[config.mk]
export PLATFORM = asap7
export DESIGN_NAME = multicycle_controller
export DESIGN_NICKNAME = d
export VERILOG_FILES = /design/src/rtl/multicycle_controller.sv
export SDC_FILE = /design/constraint.sdc
export NUM_CORES = 1
export LEC_CHECK = 0
export ABC_AREA = 1
export BUFFER_PORTS_ARGS = -buffer_cell BUFx2_ASAP7_75t_R
export CORE_AREA = 1 1 7.8 8
export CORNER = BC
export CTS_CLUSTER_DIAMETER = 8
export DETAILED_ROUTE_END_ITERATION = 16
export DIE_AREA = 0 0 8.8 9
export GPL_TIMING_DRIVEN = 0
export PLACE_DENSITY_LB_ADDON = 0.25
export SETUP_SLACK_MARGIN = 10.0
export SYNTH_ARGS = -nofsm -noshare
export SYNTH_HDL_FRONTEND = slang
export SYNTH_SLANG_ARGS = --single-unit
[constraint.sdc]
# times in ps, capacitances in fF
create_clock -name clk -period 205 [get_ports clk]
set_input_delay 0 -clock clk [delete_from_list [all_inputs] [get_ports clk]]
set_output_delay 0 -clock clk [all_outputs]
set_load 1 [all_outputs]
[src/rtl/multicycle_controller.sv]
// Multicycle controller for a small ARM-style core. It sequences the fetch,
// decode, memory, execute and write-back states, keeps an NZCV register and
// a latched condition result, and faults when memory stays unready too long.
module multicycle_controller #(
  parameter int MEM_TIMEOUT = 16
) (
  input  logic       clk,
  input  logic       rst,
  input  logic [3:0] Cond,
  input  logic [1:0] Op,
  input  logic [5:0] Funct,
  input  logic [3:0] Rd,
  input  logic [3:0] ALUFlags,
  input  logic       MemReady,
  output logic       PCWrite,
  output logic       IRWrite,
  output logic       MemWrite,
  output logic       RegWrite,
  output logic       AdrSrc,
  output logic       ALUSrcA,
  output logic [1:0] ALUSrcB,
  output logic [1:0] ResultSrc,
  output logic [1:0] ALUControl,
  output logic [1:0] ImmSrc,
  output logic [1:0] RegSrc,
  output logic       Fault,
  output logic [3:0] State
);

  typedef enum logic [3:0] {
    S_FETCH  = 4'd0,
    S_DECODE = 4'd1,
    S_MEMADR = 4'd2,
    S_MEMRD  = 4'd3,
    S_MEMWB  = 4'd4,
    S_MEMWR  = 4'd5,
    S_EXECR  = 4'd6,
    S_EXECI  = 4'd7,
    S_ALUWB  = 4'd8,
    S_BRANCH = 4'd9,
    S_FAULT  = 4'd15
  } state_t;

  // Counter only has to reach MEM_TIMEOUT-1 before the fault takes over.
  localparam int WAIT_W = (MEM_TIMEOUT > 2) ? $clog2(MEM_TIMEOUT) : 1;
  localparam logic [WAIT_W-1:0] WAIT_LAST = WAIT_W'(MEM_TIMEOUT - 1);

  state_t            state_q, state_d;
  logic              condex_q, condex_d;
  logic [3:0]        nzcv_q, nzcv_d;
  logic [WAIT_W-1:0] wait_q, wait_d;

  logic       pcwrite_c, irwrite_c, memwrite_c, regwrite_c, fault_c;
  logic       mem_wait;
  logic [3:0] cmd;

  assign cmd = Funct[4:1];

  function automatic logic cmd_supported(input logic [3:0] c);
    return (c == 4'b0100) || (c == 4'b0010) || (c == 4'b0000) || (c == 4'b1100);
  endfunction

  function automatic logic [1:0] alu_encode(input logic [3:0] c);
    logic [1:0] enc;
    enc = 2'b00;
    case (c)
      4'b0100: enc = 2'b00;
      4'b0010: enc = 2'b01;
      4'b0000: enc = 2'b10;
      4'b1100: enc = 2'b11;
      default: enc = 2'b00;
    endcase
    return enc;
  endfunction

  // Flags are ordered {N, Z, C, V}.
  function automatic logic cond_eval(input logic [3:0] c, input logic [3:0] f);
    logic n, z, cy, v, r;
    {n, z, cy, v} = f;
    r = 1'b0;
    case (c)
      4'b0000: r = z;
      4'b0001: r = !z;
      4'b0010: r = cy;
      4'b0011: r = !cy;
      4'b0100: r = n;
      4'b0101: r = !n;
      4'b0110: r = v;
      4'b0111: r = !v;
      4'b1000: r = cy && !z;
      4'b1001: r = !cy || z;
      4'b1010: r = (n == v);
      4'b1011: r = (n != v);
      4'b1100: r = !z && (n == v);
      4'b1101: r = z || (n != v);
      4'b1110: r = 1'b1;
      default: r = 1'b0;
    endcase
    return r;
  endfunction

  // State, condition, flag and wait-counter registers.
  always_ff @(posedge clk or negedge rst) begin
    if (!rst) begin
      state_q  <= S_FETCH;
      condex_q <= 1'b0;
      nzcv_q   <= 4'b0000;
      wait_q   <= '0;
    end else begin
      state_q  <= state_d;
      condex_q <= condex_d;
      nzcv_q   <= nzcv_d;
      wait_q   <= wait_d;
    end
  end

  // Next-state, flag update and per-state control outputs.
  always_comb begin
    state_d    = state_q;
    condex_d   = condex_q;
    nzcv_d     = nzcv_q;
    wait_d     = wait_q;
    mem_wait   = 1'b0;
    pcwrite_c  = 1'b0;
    irwrite_c  = 1'b0;
    memwrite_c = 1'b0;
    regwrite_c = 1'b0;
    fault_c    = 1'b0;
    AdrSrc     = 1'b0;
    ALUSrcA    = 1'b0;
    ALUSrcB    = 2'b00;
    ResultSrc  = 2'b00;
    ALUControl = 2'b00;

    case (state_q)
      S_FETCH: begin
        ALUSrcA   = 1'b1;
        ALUSrcB   = 2'b10;
        ResultSrc = 2'b10;
        if (MemReady) begin
          irwrite_c = 1'b1;
          pcwrite_c = 1'b1;
          state_d   = S_DECODE;
        end else begin
          mem_wait = 1'b1;
        end
      end
      S_DECODE: begin
        ALUSrcA   = 1'b1;
        ALUSrcB   = 2'b10;
        ResultSrc = 2'b10;
        condex_d  = cond_eval(Cond, nzcv_q);
        case (Op)
          2'b01:   state_d = S_MEMADR;
          2'b00:   state_d = !cmd_supported(cmd) ? S_FAULT :
                             (Funct[5] ? S_EXECI : S_EXECR);
          2'b10:   state_d = S_BRANCH;
          default: state_d = S_FAULT;
        endcase
      end
      S_MEMADR: begin
        ALUSrcB = 2'b01;
        state_d = Funct[0] ? S_MEMRD : S_MEMWR;
      end
      S_MEMRD: begin
        AdrSrc = 1'b1;
        if (MemReady) state_d = S_MEMWB;
        else          mem_wait = 1'b1;
      end
      S_MEMWR: begin
        AdrSrc     = 1'b1;
        memwrite_c = condex_q;
        if (MemReady) state_d = S_FETCH;
        else          mem_wait = 1'b1;
      end
      S_EXECR, S_EXECI: begin
        ALUSrcB    = (state_q == S_EXECI) ? 2'b01 : 2'b00;
        ALUControl = alu_encode(cmd);
        if (Funct[0] && condex_q) begin
          nzcv_d[3:2] = ALUFlags[3:2];
          // Logical ops leave carry and overflow untouched.
          if (cmd == 4'b0100 || cmd == 4'b0010) nzcv_d[1:0] = ALUFlags[1:0];
        end
        state_d = S_ALUWB;
      end
      S_ALUWB, S_MEMWB: begin
        ResultSrc = (state_q == S_MEMWB) ? 2'b01 : 2'b00;
        // A write to R15 is a jump: redirect it to the PC instead.
        if (condex_q) begin
          if (Rd == 4'd15) pcwrite_c  = 1'b1;
          else             regwrite_c = 1'b1;
        end
        state_d = S_FETCH;
      end
      S_BRANCH: begin
        ALUSrcB   = 2'b01;
        ResultSrc = 2'b10;
        pcwrite_c = condex_q;
        state_d   = S_FETCH;
      end
      S_FAULT: begin
        fault_c = 1'b1;
      end
      default: begin
        state_d = S_FAULT;
      end
    endcase

    if (mem_wait) begin
      if (wait_q == WAIT_LAST) state_d = S_FAULT;
      wait_d = wait_q + WAIT_W'(1);
    end
    if (state_d != state_q) wait_d = '0;
  end

  // Strobes are suppressed while reset is held so nothing fires in that cycle.
  assign PCWrite  = pcwrite_c  & rst;
  assign IRWrite  = irwrite_c  & rst;
  assign MemWrite = memwrite_c & rst;
  assign RegWrite = regwrite_c & rst;
  assign Fault    = fault_c    & rst;
  assign State    = state_q;
  assign ImmSrc   = Op;
  assign RegSrc   = {(Op == 2'b01), (Op == 2'b10)};

endmodule

==> key figures, run 1 <==
Route
  • DRT antenna net count: 0
  • Iter 0 DRT Violations: 26
  • M3 wire len: between 200 and 250 um
  • Total iterations of the first detailed-routing run: 3
  • Routed M2 length: roughly 160 um
  • Residual DRC: 0
  • Per-cell routed wire length: 1.39 um
  • M4 routed WL: ~53 um
  • Vias: 1778
  • Vias/cell: about 5.4
  • Total Wirelength: 457 um

Final layout
  • Area Growth Syn to Fin: 42.4%
  • Core Util, Final: 68.2%
  • Final cell count without fillers: between 300 and 400
  • Share of layout cells above drive strength 1: ~50%
  • Final nets: 302
  • Commonest non-fill, non-tap cell in the layout: BUFx2
  • Commonest non-fill, non-tap cells in the layout: 66 x BUFx2, 24 x NOR2x1, 23 x INVx1, 19 x BUFx3, 18 x NAND2x1
  • Fillers: 240
  • Cell area after layout: 31.1 um^2
  • Number of diodes: 0

Floorplanning
  • Initial Util: 47.9%
  • Chip height: ~9 um
  • Core area: about 46 um^2
  • Cell Rows: 25
  • Die W: around 8.8 um
  • Ports: 44
  • Die ar.: 79.2 um^2

Global routing
  • Largest net degree at the start of global routing: 14
  • Total Routing Usage GR: 7.13%
  • Vias in the first global route: ~1600
  • First-pass GRT wire length: 718 um
  • Gr ovfl total: 0

Power
  • Power per cell area: 35200 nW/um^2
  • Sw Pwr: about 520 uW
  • Max IR drop VDD: between 7000 and 8000 uV
  • Leakage: slightly below 0.02 uW
  • Pint: roughly 570 uW
  • Switching power share of the total: between 40 and 50%
  • Seq pwr share: between 10% and 20%
  • Tot Pwr: 1090 uW
  • Combinational share of power: between 70% and 80%
  • Power share of the clock group: between 5 and 6%

Setup path
  • CP endpoint kind: flip-flop
  • Required @ worst endpoint: about 220 ps
  • Data arrival time of the critical path: approximately 230 ps
  • Setup crit start kind: flip-flop
  • Critical path class: flip-flop to flip-flop
  • Critical Path Fanout Max: 5

Clock network
  • Sink Count: 13
  • CTS tree: done
  • CTS buffer count: 3
  • Clock-pin slew on the worst setup and hold paths: roughly 17 ps
  • Clk root buf: BUFx2
  • H-tree depth: 1
  • Maximum clock insertion buffer count: 2
  • Clock latency at the later pin of the worst-skew pair: slightly above 30 ps

Timing
  • Highest Clock Rate: between 4000 and 5000 MHz
  • Clock Skew: 2.21 ps
  • Final setup violation count: 4
  • Max-slew violations: 0
  • Final worst slack: -9.12 ps
  • RSZ-0062 raised after global routing: true
  • Minimum clock period: approximately 210 ps
  • Fin crit share: 104%
  • Worst Tran Pin Value: 43.2 ps
  • Max transition margin: between 80% and 90%
  • Fin. Hold Viols: 0

Synthesis
  • Post-synthesis sequential area ratio: 22.6%
  • Synth Warn #: 1
  • Cell Area, Synth: between 20 and 25 um^2
  • Average size of a mapped cell: around 0.12 um^2
  • Cell variety after synth: 31
  • Flop and latch count out of synthesis: 13
  • Syn Inst Count: between 150 and 200

Placed design
  • Detailed placer's ending HPWL: 350 um
  • # port buffers: 42
  • GP Congestion: 0.511
  • DP Cell Count: between 200 and 300
  • Placed cell areas: 26.8 um^2

Status
  • Outcome: complete, but fails checks
  • Failing checks: negative setup slack

Hold path
  • Worst Hold Class: primary input to flip-flop

Flow run
  • Max cap viols: 0
-- sequential cells by signal (all words and copies together), names as in the netlist --
name      cells
condex_q      1
nzcv_q        4
wait_q        4
State         4
-- power groups by stage --
| stage | clock network (uW) | logic [uW] | registers, uW |
|---|---|---|---|
| floorplan | 0 | 605 | 170 |
| global placement | 0 | 707 | 173 |
| detailed placement | 0 | 712 | 174 |
| CTS | 59.5 | 792 | 163 |
| global route | 62.4 | 907 | 165 |
| finish | 58.3 | 871 | 163 |
-- metrics by stage --
step	TNS, ps	setup WS [ps]	hold WS (ps)
floorplan	0	1.16	-16.9
detailed placement	-38.2	-10.1	5.56
finish	-34.0	-9.12	2.69
CTS	-19.3	-5.32	0.0945
global placement	-33.3	-8.68	5.14
global route	-54.1	-14.2	2.35
-- synth_stat cells (all sizes together) --
| cell | number | area [um^2] |
|---|---|---|
| AND3 | 8 | 0.700 |
| AO221 | 1 | 0.146 |
| TIEHI | 1 | 0.0437 |
| NOR3 | 6 | 0.962 |
| AOI21 | 4 | 0.467 |
| NAND3 | 8 | 1.55 |
| AO32 | 1 | 0.117 |
| OR2 | 1 | 0.0875 |
| OAI21 | 10 | 1.17 |
| BUF | 7 | 0.846 |
| OA21 | 3 | 0.306 |
| AND4 | 1 | 0.102 |
| XOR2 | 6 | 0.962 |
| OR4 | 1 | 0.102 |
| DFFASRHQN | 13 | 4.93 |
| AOI211 | 2 | 0.350 |
| AND2 | 14 | 1.31 |
| NOR2 | 28 | 2.62 |
| NAND2 | 24 | 2.27 |
| INV | 29 | 1.47 |
| XNOR2 | 1 | 0.160 |
| AO21 | 13 | 1.14 |
-- cell type report --
type / instances / area (um^2) / share of cell area (%)
tie: 13 / 0.569 / 1.83
clock buffer: 4 / 0.292 / 0.939
timing repair buffer: 80 / 6.30 / 20.3
buffer: 7 / 0.816 / 2.63
multi-input combinational: 132 / 15.2 / 49.0
tap: 50 / 1.46 / 4.69
sequential: 13 / 4.93 / 15.9
inverter: 29 / 1.49 / 4.79
-- logic make-up (layout without fill, tap and decap cells) --
kind of cell / Yosys count / in the layout / share of synthesized area [%]
XOR/XNOR: 7 / 7 / 5.15
flip-flops: 13 / 13 / 22.6
AO/OA/AOI/OAI: 34 / 34 / 16.9
other: 1 / 13 / 0.201
buffers and inverters: 36 / 120 / 10.6
AND/OR/NAND/NOR: 91 / 91 / 44.5
-- path summary, 6_finish.rpt --
| check | startpoint | end | slack, ps | cells past startpoint |
|---|---|---|---|---|
| hold reg to reg | condex_q$_DFFE_PN0P_ | condex_q$_DFFE_PN0P_ | 51 | 3 |
| setup / recovery | State[1]$_DFF_PN0_ | wait_q[1]$_DFFE_PN0P_ | -9 | 9 |
| min in group asynchronous | rst | wait_q[2]$_DFFE_PN0P_ | 10 | 4 |
| hold / removal | Cond[3] | condex_q$_DFFE_PN0P_ | 3 | 4 |
| setup reg to reg | State[1]$_DFF_PN0_ | wait_q[1]$_DFFE_PN0P_ | -9 | 9 |
| max in group asynchronous | rst | nzcv_q[2]$_DFFE_PN0P_ | 182 | 4 |
-- metal layers --
layer	vias up	part of all wire, %	track usage [%]
M1	749	-	-
M4	20	12	2.66
M5	0	4.4	2.81
M7	-	0	0
M2	906	35	15.5
M6	0	0	0
M3	103	49	13.9
-- critical path, stage by stage (launching register included) --
cell	delay [ps]
DFFASRHQNx1	44
BUFx12	23
AND2x2	21
NAND2x2	13
INVx1	10
OAI21x1	19
BUFx6f	19
NAND3x2	8
XOR2x2	28
NOR3x1	12
-- what timing repair did --
item                       in CTS  in global routing
hold buffers                   17                  0
setup buffers                  13                  9
gates resized for setup         2                 11
setup endpoints to repair       5                  7
hold endpoints to repair       20                  0
pin swaps                       8                 10
cloned                          0                  0
(Power assumes the default switching activity.)
==> inputs of run 2 (changes only) <==
--- a/config.mk
+++ b/config.mk
@@ -7,11 +7,11 @@
 export LEC_CHECK = 0
 export ABC_AREA = 1
 export BUFFER_PORTS_ARGS = -buffer_cell BUFx2_ASAP7_75t_R
-export CORE_AREA = 1 1 7.8 8
+export CORE_AREA = 1 1 8.2 7.7
 export CORNER = BC
 export CTS_CLUSTER_DIAMETER = 8
 export DETAILED_ROUTE_END_ITERATION = 16
-export DIE_AREA = 0 0 8.8 9
+export DIE_AREA = 0 0 9.2 8.7
 export GPL_TIMING_DRIVEN = 0
 export PLACE_DENSITY_LB_ADDON = 0.25
 export SETUP_SLACK_MARGIN = 10.0
==> run 2 against run 1 <==
The run ends with negative hold slack, negative setup slack unresolved; total power decreased by 6.7%; worst hold slack worse by 5.5 ps; non-clock buffer count is 14 lower; die area rose by 1.1%; setup slack improved by 3.7 ps; clock skew is 0.49 ps higher; first-iteration DRC count up 46%; combinational power is 8.5% lower.
==> key figures, run 2 (synthesis gave the netlist of run 1 again) <==
Status
  • Outcome: complete, but fails checks
  • Failing checks: negative hold slack, negative setup slack

Final layout
  • Commonest non-fill, non-tap cell in the layout: BUFx2
  • Area Growth Syn to Fin: 35.4%
  • Share of layout cells above drive strength 1: 45.8% (-3.8 points)
  • Commonest non-fill, non-tap cells in the layout: 64 x BUFx2, 25 x NOR2x1, 23 x INVx1, 19 x NAND2x1
  • Final nets: 288 (-4.6%)
  • Number of diodes: 0 (unchanged)

Route
  • Iter 0 DRT Violations: 38 (+46%)
  • Total Wirelength: 446 um (-2.4%)
  • DRT antenna net count: 0 (unchanged)
  • Vias: 1730 (-2.7%)
  • Vias/cell: 5.54 (+2.3%)
  • Residual DRC: 0 (unchanged)
  • Per-cell routed wire length: 1.43 um (+2.6%)
  • Total iterations of the first detailed-routing run: 3 (unchanged)

Setup path
  • CP cell instances: BUFx6f > AND2x6 > NAND2x2 > NAND2x2 > OAI21x1 > BUFx3 > NAND3x2 > XOR2x2 > NOR3x1
  • Slowest-stage cell, CP: DFFASRHQNx1
  • Data arrival time of the critical path: 236 ps (+4 ps)
  • Required @ worst endpoint: 230 ps (+7 ps)
  • Most used cell, CP: NAND2x2
  • Critical path class: flip-flop to flip-flop
  • Setup crit start kind: flip-flop
  • Worst reg-to-reg setup slack: -5 ps (+4 ps)
  • Critical Path Fanout Max: 8 (+3)
  • Crit-path max cell delay: 44 ps (about the same)
  • CP endpoint kind: flip-flop

Power
  • Power per cell area: 34500 nW/um^2 (-1.9%)
  • Power share of the clock group: 5.8% (+0.5 points)
  • Switching power share of the total: 49.3% (+1.5 points)
  • Sw Pwr: 503 uW (-3.7%)
  • Leakage: 0.0178 uW (-7.4%)
  • Tot Pwr: 1020 uW (-6.7%)
  • Max IR drop VDD: 6810 uV (-3.0%)
  • Seq pwr share: 16.0% (+1.0 points)
  • Combinational share of power: 78.2% (-1.5 points)
  • Pint: 517 uW (-9.4%)

Timing
  • Highest Clock Rate: 4750 MHz (+1.8%)
  • Hold WS: -2.81 ps (-5.50 ps)
  • Fin. Hold Viols: 10 (+10)
  • Max transition margin: 86.6% (about the same)
  • Clock Skew: 2.70 ps (+0.492 ps)
  • RSZ-0062 raised after global routing: true
  • Worst Tran Pin Value: 42.9 ps (-0.206 ps)
  • Fin crit share: 103% (-1.8 points)
  • Final worst slack: -5.40 ps (+3.72 ps)
  • Final setup violation count: 4 (unchanged)
  • Minimum clock period: 210 ps (-3.72 ps)
  • Max-slew violations: 0 (unchanged)

Global routing
  • First-pass GRT wire length: 720 um (+0.28%)
  • Gr ovfl total: 0 (unchanged)
  • Total Routing Usage GR: 6.89% (-0.24 points)
  • Largest net degree at the start of global routing: 14 (unchanged)
  • Vias in the first global route: 1675 (+1.9%)

Clock network
  • Clock latency at the later pin of the worst-skew pair: 31 ps (about the same)
  • Clk root buf: BUFx2
  • Maximum clock insertion buffer count: 2 (unchanged)
  • CTS buffer count: 3 (unchanged)
  • H-tree depth: 1 (unchanged)
  • Clock-pin slew on the worst setup and hold paths: 19 ps (+2 ps)
  • Sink Count: 13 (unchanged)
  • CTS tree: done

Floorplanning
  • Cell Rows: 24 (-4.0%)
  • Die W: 9.20 um (+4.5%)
  • Die ar.: 80.0 um^2 (+1.1%)
  • Core area: 46.2 um^2 (+1.4%)
  • Ports: 44 (unchanged)
  • Chip height: 8.70 um (-3.3%)
  • Initial Util: 47.2% (-0.65 points)

Placed design
  • GP Congestion: 0.508 (-0.45%)
  • Detailed placer's ending HPWL: 353 um (+0.89%)
  • # port buffers: 42 (unchanged)

Flow run
  • Max cap viols: 0 (unchanged)

Hold path
  • Worst Hold Class: primary input to async pin
## run 2: path summary, 6_finish.rpt
path	start	end	cells after the start
min in group clk	Op[1]	State[3]$_DFF_PN0_	5
worst max-delay path	State[3]$_DFF_PN0_	wait_q[0]$_DFFE_PN0P_	9
max in group asynchronous	rst	State[2]$_DFF_PN0_	3
worst min register to register	condex_q$_DFFE_PN0P_	condex_q$_DFFE_PN0P_	3
worst max register to register	State[3]$_DFF_PN0_	wait_q[0]$_DFFE_PN0P_	9
worst min-delay path	rst	nzcv_q[1]$_DFFE_PN0P_	3
## run 2: power by group through the flow
stage | clock (uW) | sequential, uW | combinational [uW]
floorplan | 0 | 170 | 605
global placement | 0 | 173 | 712
detailed placement | 0 | 173 | 716
CTS | 58.1 | 164 | 783
global route | 61.6 | 166 | 828
finish | 59.1 | 163 | 797
## run 2: metal layers
| layer | routed length (um) | vias up | global-route usage [%] | share of wire (%) |
|---|---|---|---|---|
| M7 | 0 | - | 0 | 0 |
| M6 | 0 | 0 | 0 | 0 |
| M5 | 18 | 0 | 1.54 | 4.0 |
| M4 | 44 | 21 | 3.02 | 9.9 |
| M3 | 221 | 86 | 14.2 | 50 |
| M2 | 161 | 900 | 14.6 | 36 |
| M1 | - | 723 | - | - |
## run 2: worst max-delay path, delay by kind of cell, from the launching register on
kind	cells	cell delay (ps)
buf+inv	2	36
compound gates	1	13
xor+xnor	1	35
simple gates	5	73
flops	1	44
## run 2: timing repair
| action | 4_1_cts | 5_1_grt |
|---|---|---|
| pin swaps | 7 | 2 |
| hold buffers | 14 | 0 |
| resized for setup | 6 | 3 |
| setup endpoints to repair | 5 | 7 |
| endpoints found under the hold margin | 19 | 0 |
| setup buffers | 8 | 3 |
## run 2: metrics by stage
stage / instances / worst slack (ps) / instance area [um^2] / util [%] / setup TNS (ps)
after floorplan: 194 / 1.16 / 22.3 / - / 0
after global placement: 284 / -9.72 / 26.8 / 58.0 / -38.0
after detailed placement: 284 / -11.4 / 26.8 / 58.0 / -45.0
after CTS: 310 / -4.13 / 29.3 / 63.4 / -16.2
after global routing: 312 / -13.4 / 29.5 / 64.0 / -50.8
final: 312 / -5.40 / 29.5 / 64.0 / -19.3
## run 2: area by class of cell
class | count | area [um^2]
sequential | 13 | 4.93
inverter | 29 | 1.50
buffer | 7 | 0.816
multi-input combinational | 132 | 15.0
tap | 48 | 1.40
tie | 13 | 0.569
fill | 294 | 16.7
timing repair buffer | 66 | 5.07
clock buffer | 4 | 0.292
==> inputs of run 3 (changes only) <==
--- a/config.mk
+++ b/config.mk
@@ -7,13 +7,14 @@
 export LEC_CHECK = 0
 export ABC_AREA = 1
 export BUFFER_PORTS_ARGS = -buffer_cell BUFx2_ASAP7_75t_R
-export CORE_AREA = 1 1 8.2 7.7
+export CORE_AREA = 1 1 8.1 7.6
 export CORNER = BC
+export CTS_BUF_LIST = BUFx16f_ASAP7_75t_R
 export CTS_CLUSTER_DIAMETER = 8
 export DETAILED_ROUTE_END_ITERATION = 16
-export DIE_AREA = 0 0 9.2 8.7
+export DIE_AREA = 0 0 9.1 8.6
 export GPL_TIMING_DRIVEN = 0
-export PLACE_DENSITY_LB_ADDON = 0.25
+export PLACE_DENSITY_LB_ADDON = 0.1
 export SETUP_SLACK_MARGIN = 10.0
 export SYNTH_ARGS = -nofsm -noshare
 export SYNTH_HDL_FRONTEND = slang
==> constraint.sdc (replaced) <==
# times in ps, capacitances in fF
create_clock -name clk -period 240 [get_ports clk]
set_input_delay 0 -clock clk [delete_from_list [all_inputs] [get_ports clk]]
set_output_delay 0 -clock clk [all_outputs]
set_load 1 [all_outputs]
==> run 3 against run 2 <==
The flow now finishes without violations; maximum frequency shrank 3.2%; register-to-register slack better by 28 ps; clock skew is 1.5 ps lower; setup slack better by 28 ps.
==> key figures, run 3 (synthesis gave the netlist of run 1 again) <==
Setup path
  • Setup crit start kind: flip-flop
  • Data arrival time of the critical path: 239 ps (+3 ps)
  • Critical Path Fanout Max: 7 (-1)
  • CP endpoint kind: flip-flop
  • Required @ worst endpoint: 262 ps (+31 ps)
  • Critical path class: flip-flop to flip-flop

Timing
  • Fin. Hold Viols: 0 (-10)
  • Sum of negative setup slack: 0 ps (+19.3 ps)
  • Highest Clock Rate: 4600 MHz (-3.2%)
  • Minimum clock period: 217 ps (+6.94 ps)
  • Max transition margin: 83.3% (-3.3 points)
  • Max-slew violations: 0 (unchanged)
  • Clock Skew: 1.21 ps (-1.49 ps)
  • RSZ-0062 raised after global routing: false
  • Fin crit share: 90.6% (-12 points)
  • Final setup violation count: 0 (-4)
  • Worst Tran Pin Value: 53.4 ps (+10.4 ps)

Route
  • Total Wirelength: 425 um (-4.7%)
  • Total iterations of the first detailed-routing run: 2 (-1)
  • Residual DRC: 0 (unchanged)
  • Iter 0 DRT Violations: 2 (-95%)
  • DRT antenna net count: 0 (unchanged)
  • Vias/cell: 5.81 (+4.9%)
  • Per-cell routed wire length: 1.41 um (-1.2%)
  • Vias: 1750 (+1.2%)

Floorplanning
  • Die W: 9.10 um (-1.1%)
  • Chip height: 8.60 um (-1.1%)
  • Die ar.: 78.3 um^2 (-2.2%)
  • Ports: 44 (unchanged)
  • Core area: 45.8 um^2 (-0.76%)
  • Initial Util: 47.6% (+0.36 points)
  • Cell Rows: 24 (unchanged)

Final layout
  • Area Growth Syn to Fin: 31.8%
  • Share of layout cells above drive strength 1: 41.1% (-4.7 points)
  • Fillers: 264 (-10%)
  • Final nets: 277 (-3.8%)
  • Commonest non-fill, non-tap cell in the layout: BUFx2
  • Commonest non-fill, non-tap cells in the layout: 59 x BUFx2, 25 x NOR2x1, 24 x INVx1, 21 x NAND2x1
  • Number of diodes: 0 (unchanged)
  • Final cell count without fillers: 301 (-3.5%)

Placed design
  • # port buffers: 42 (unchanged)
  • GP Congestion: 0.525 (+3.2%)
  • DP Cell Count: 284 (unchanged)
  • Detailed placer's ending HPWL: 351 um (-0.45%)

Clock network
  • H-tree depth: 1 (unchanged)
  • Maximum clock insertion buffer count: 2 (unchanged)
  • CTS buffer count: 3 (unchanged)
  • Clk root buf: BUFx16f
  • Resized cells post-CTS: 0 (-6)
  • Clock-pin slew on the worst setup and hold paths: 7 ps (-13 ps)
  • Sink Count: 13 (unchanged)
  • CTS Hold Bufs: 13 (-1)
  • Clock latency at the later pin of the worst-skew pair: 28 ps (-4 ps)
  • CTS tree: done
  • Post-CTS Setup Inserts: 0 (-8)

Power
  • Power per cell area: 31800 nW/um^2 (-8.0%)
  • Leakage: 0.0168 uW (-5.4%)
  • Max IR drop VDD: 6190 uV (-9.1%)

Global routing
  • Gr ovfl total: 0 (unchanged)
  • Largest net degree at the start of global routing: 14 (unchanged)
  • Vias in the first global route: 1665 (-0.60%)
  • First-pass GRT wire length: 718 um (-0.28%)
  • Total Routing Usage GR: 7.18% (+0.29 points)

Hold path
  • Worst Hold Class: primary input to flip-flop

Status
  • Outcome: complete, no violations

Flow run
  • Max cap viols: 0 (unchanged)
==> run 3: cell types whose count changed in the layout (fill, tap and decap cells not counted), moves of 2 or more <==
cell / previous run / this run
NAND2x2: 5 / 3
BUFx2: 64 / 59
BUFx6f: 4 / 2
BUFx3: 8 / 0
NAND2x1: 19 / 21
AND3x1: 6 / 8
BUFx16f: 0 / 3
==> run 3: cell type report <==
cell class	instances	area, um^2	share of cell area [%]
sequential	13	4.93	17.1
tap	48	1.40	4.87
inverter	29	1.47	5.12
buffer	7	0.846	2.94
clock inverter	1	0.0437	0.152
clock buffer	3	0.962	3.35
tie	13	0.569	1.98
timing repair buffer	55	4.01	13.9
multi-input combinational	132	14.5	50.5
==> run 3: path summary, 6_finish.rpt <==
| kind | from | end | slack, ps | cells past startpoint |
|---|---|---|---|---|
| min in group asynchronous | rst | wait_q[2]$_DFFE_PN0P_ | 4 | 3 |
| worst min register to register | condex_q$_DFFE_PN0P_ | condex_q$_DFFE_PN0P_ | 50 | 3 |
| worst max-delay path | State[1]$_DFF_PN0_ | wait_q[1]$_DFFE_PN0P_ | 23 | 11 |
| worst min-delay path | Cond[1] | condex_q$_DFFE_PN0P_ | 2 | 4 |
| worst max register to register | State[1]$_DFF_PN0_ | wait_q[1]$_DFFE_PN0P_ | 23 | 11 |
| max in group asynchronous | rst | condex_q$_DFFE_PN0P_ | 221 | 3 |
==> run 3: metrics by stage <==
step	area, um^2	hold slack [ps]	util [%]	worst slack [ps]	power (uW)
final	28.8	1.84	62.7	22.7	913
after global routing	28.8	4.08	62.7	14.4	948
after CTS	28.8	1.06	62.7	24.1	919
after detailed placement	26.8	6.22	58.5	24.9	759
after global placement	26.8	5.40	58.5	25.2	759
after floorplan	22.3	-16.9	-	35.0	664
==> run 3: worst max-delay path, cell delays in order, from the launching register on <==
cell	delay (ps)
DFFASRHQNx1	46
BUFx12f	20
INVx8	8
NOR2x2	12
NAND2x2	18
NAND2x2	9
OAI21x1	27
INVx2	9
OAI21x1	11
NAND2x1	12
NAND3x2	22
NOR3x1	13
==> run 3: where the power goes <==
group	switching [uW]	internal [uW]	total, uW
Clock	37.8	115	152
Combinational	345	267	612
Sequential	31.7	117	149
==> run 3: metal layers <==
metal | GRT usage, % | wire [um] | share of wire [%]
M7 | 0 | 0 | 0
M6 | 0 | 0 | 0
M5 | 2.57 | 19 | 4.5
M4 | 3.07 | 47 | 11
M3 | 12.4 | 182 | 43
M2 | 17.4 | 175 | 41
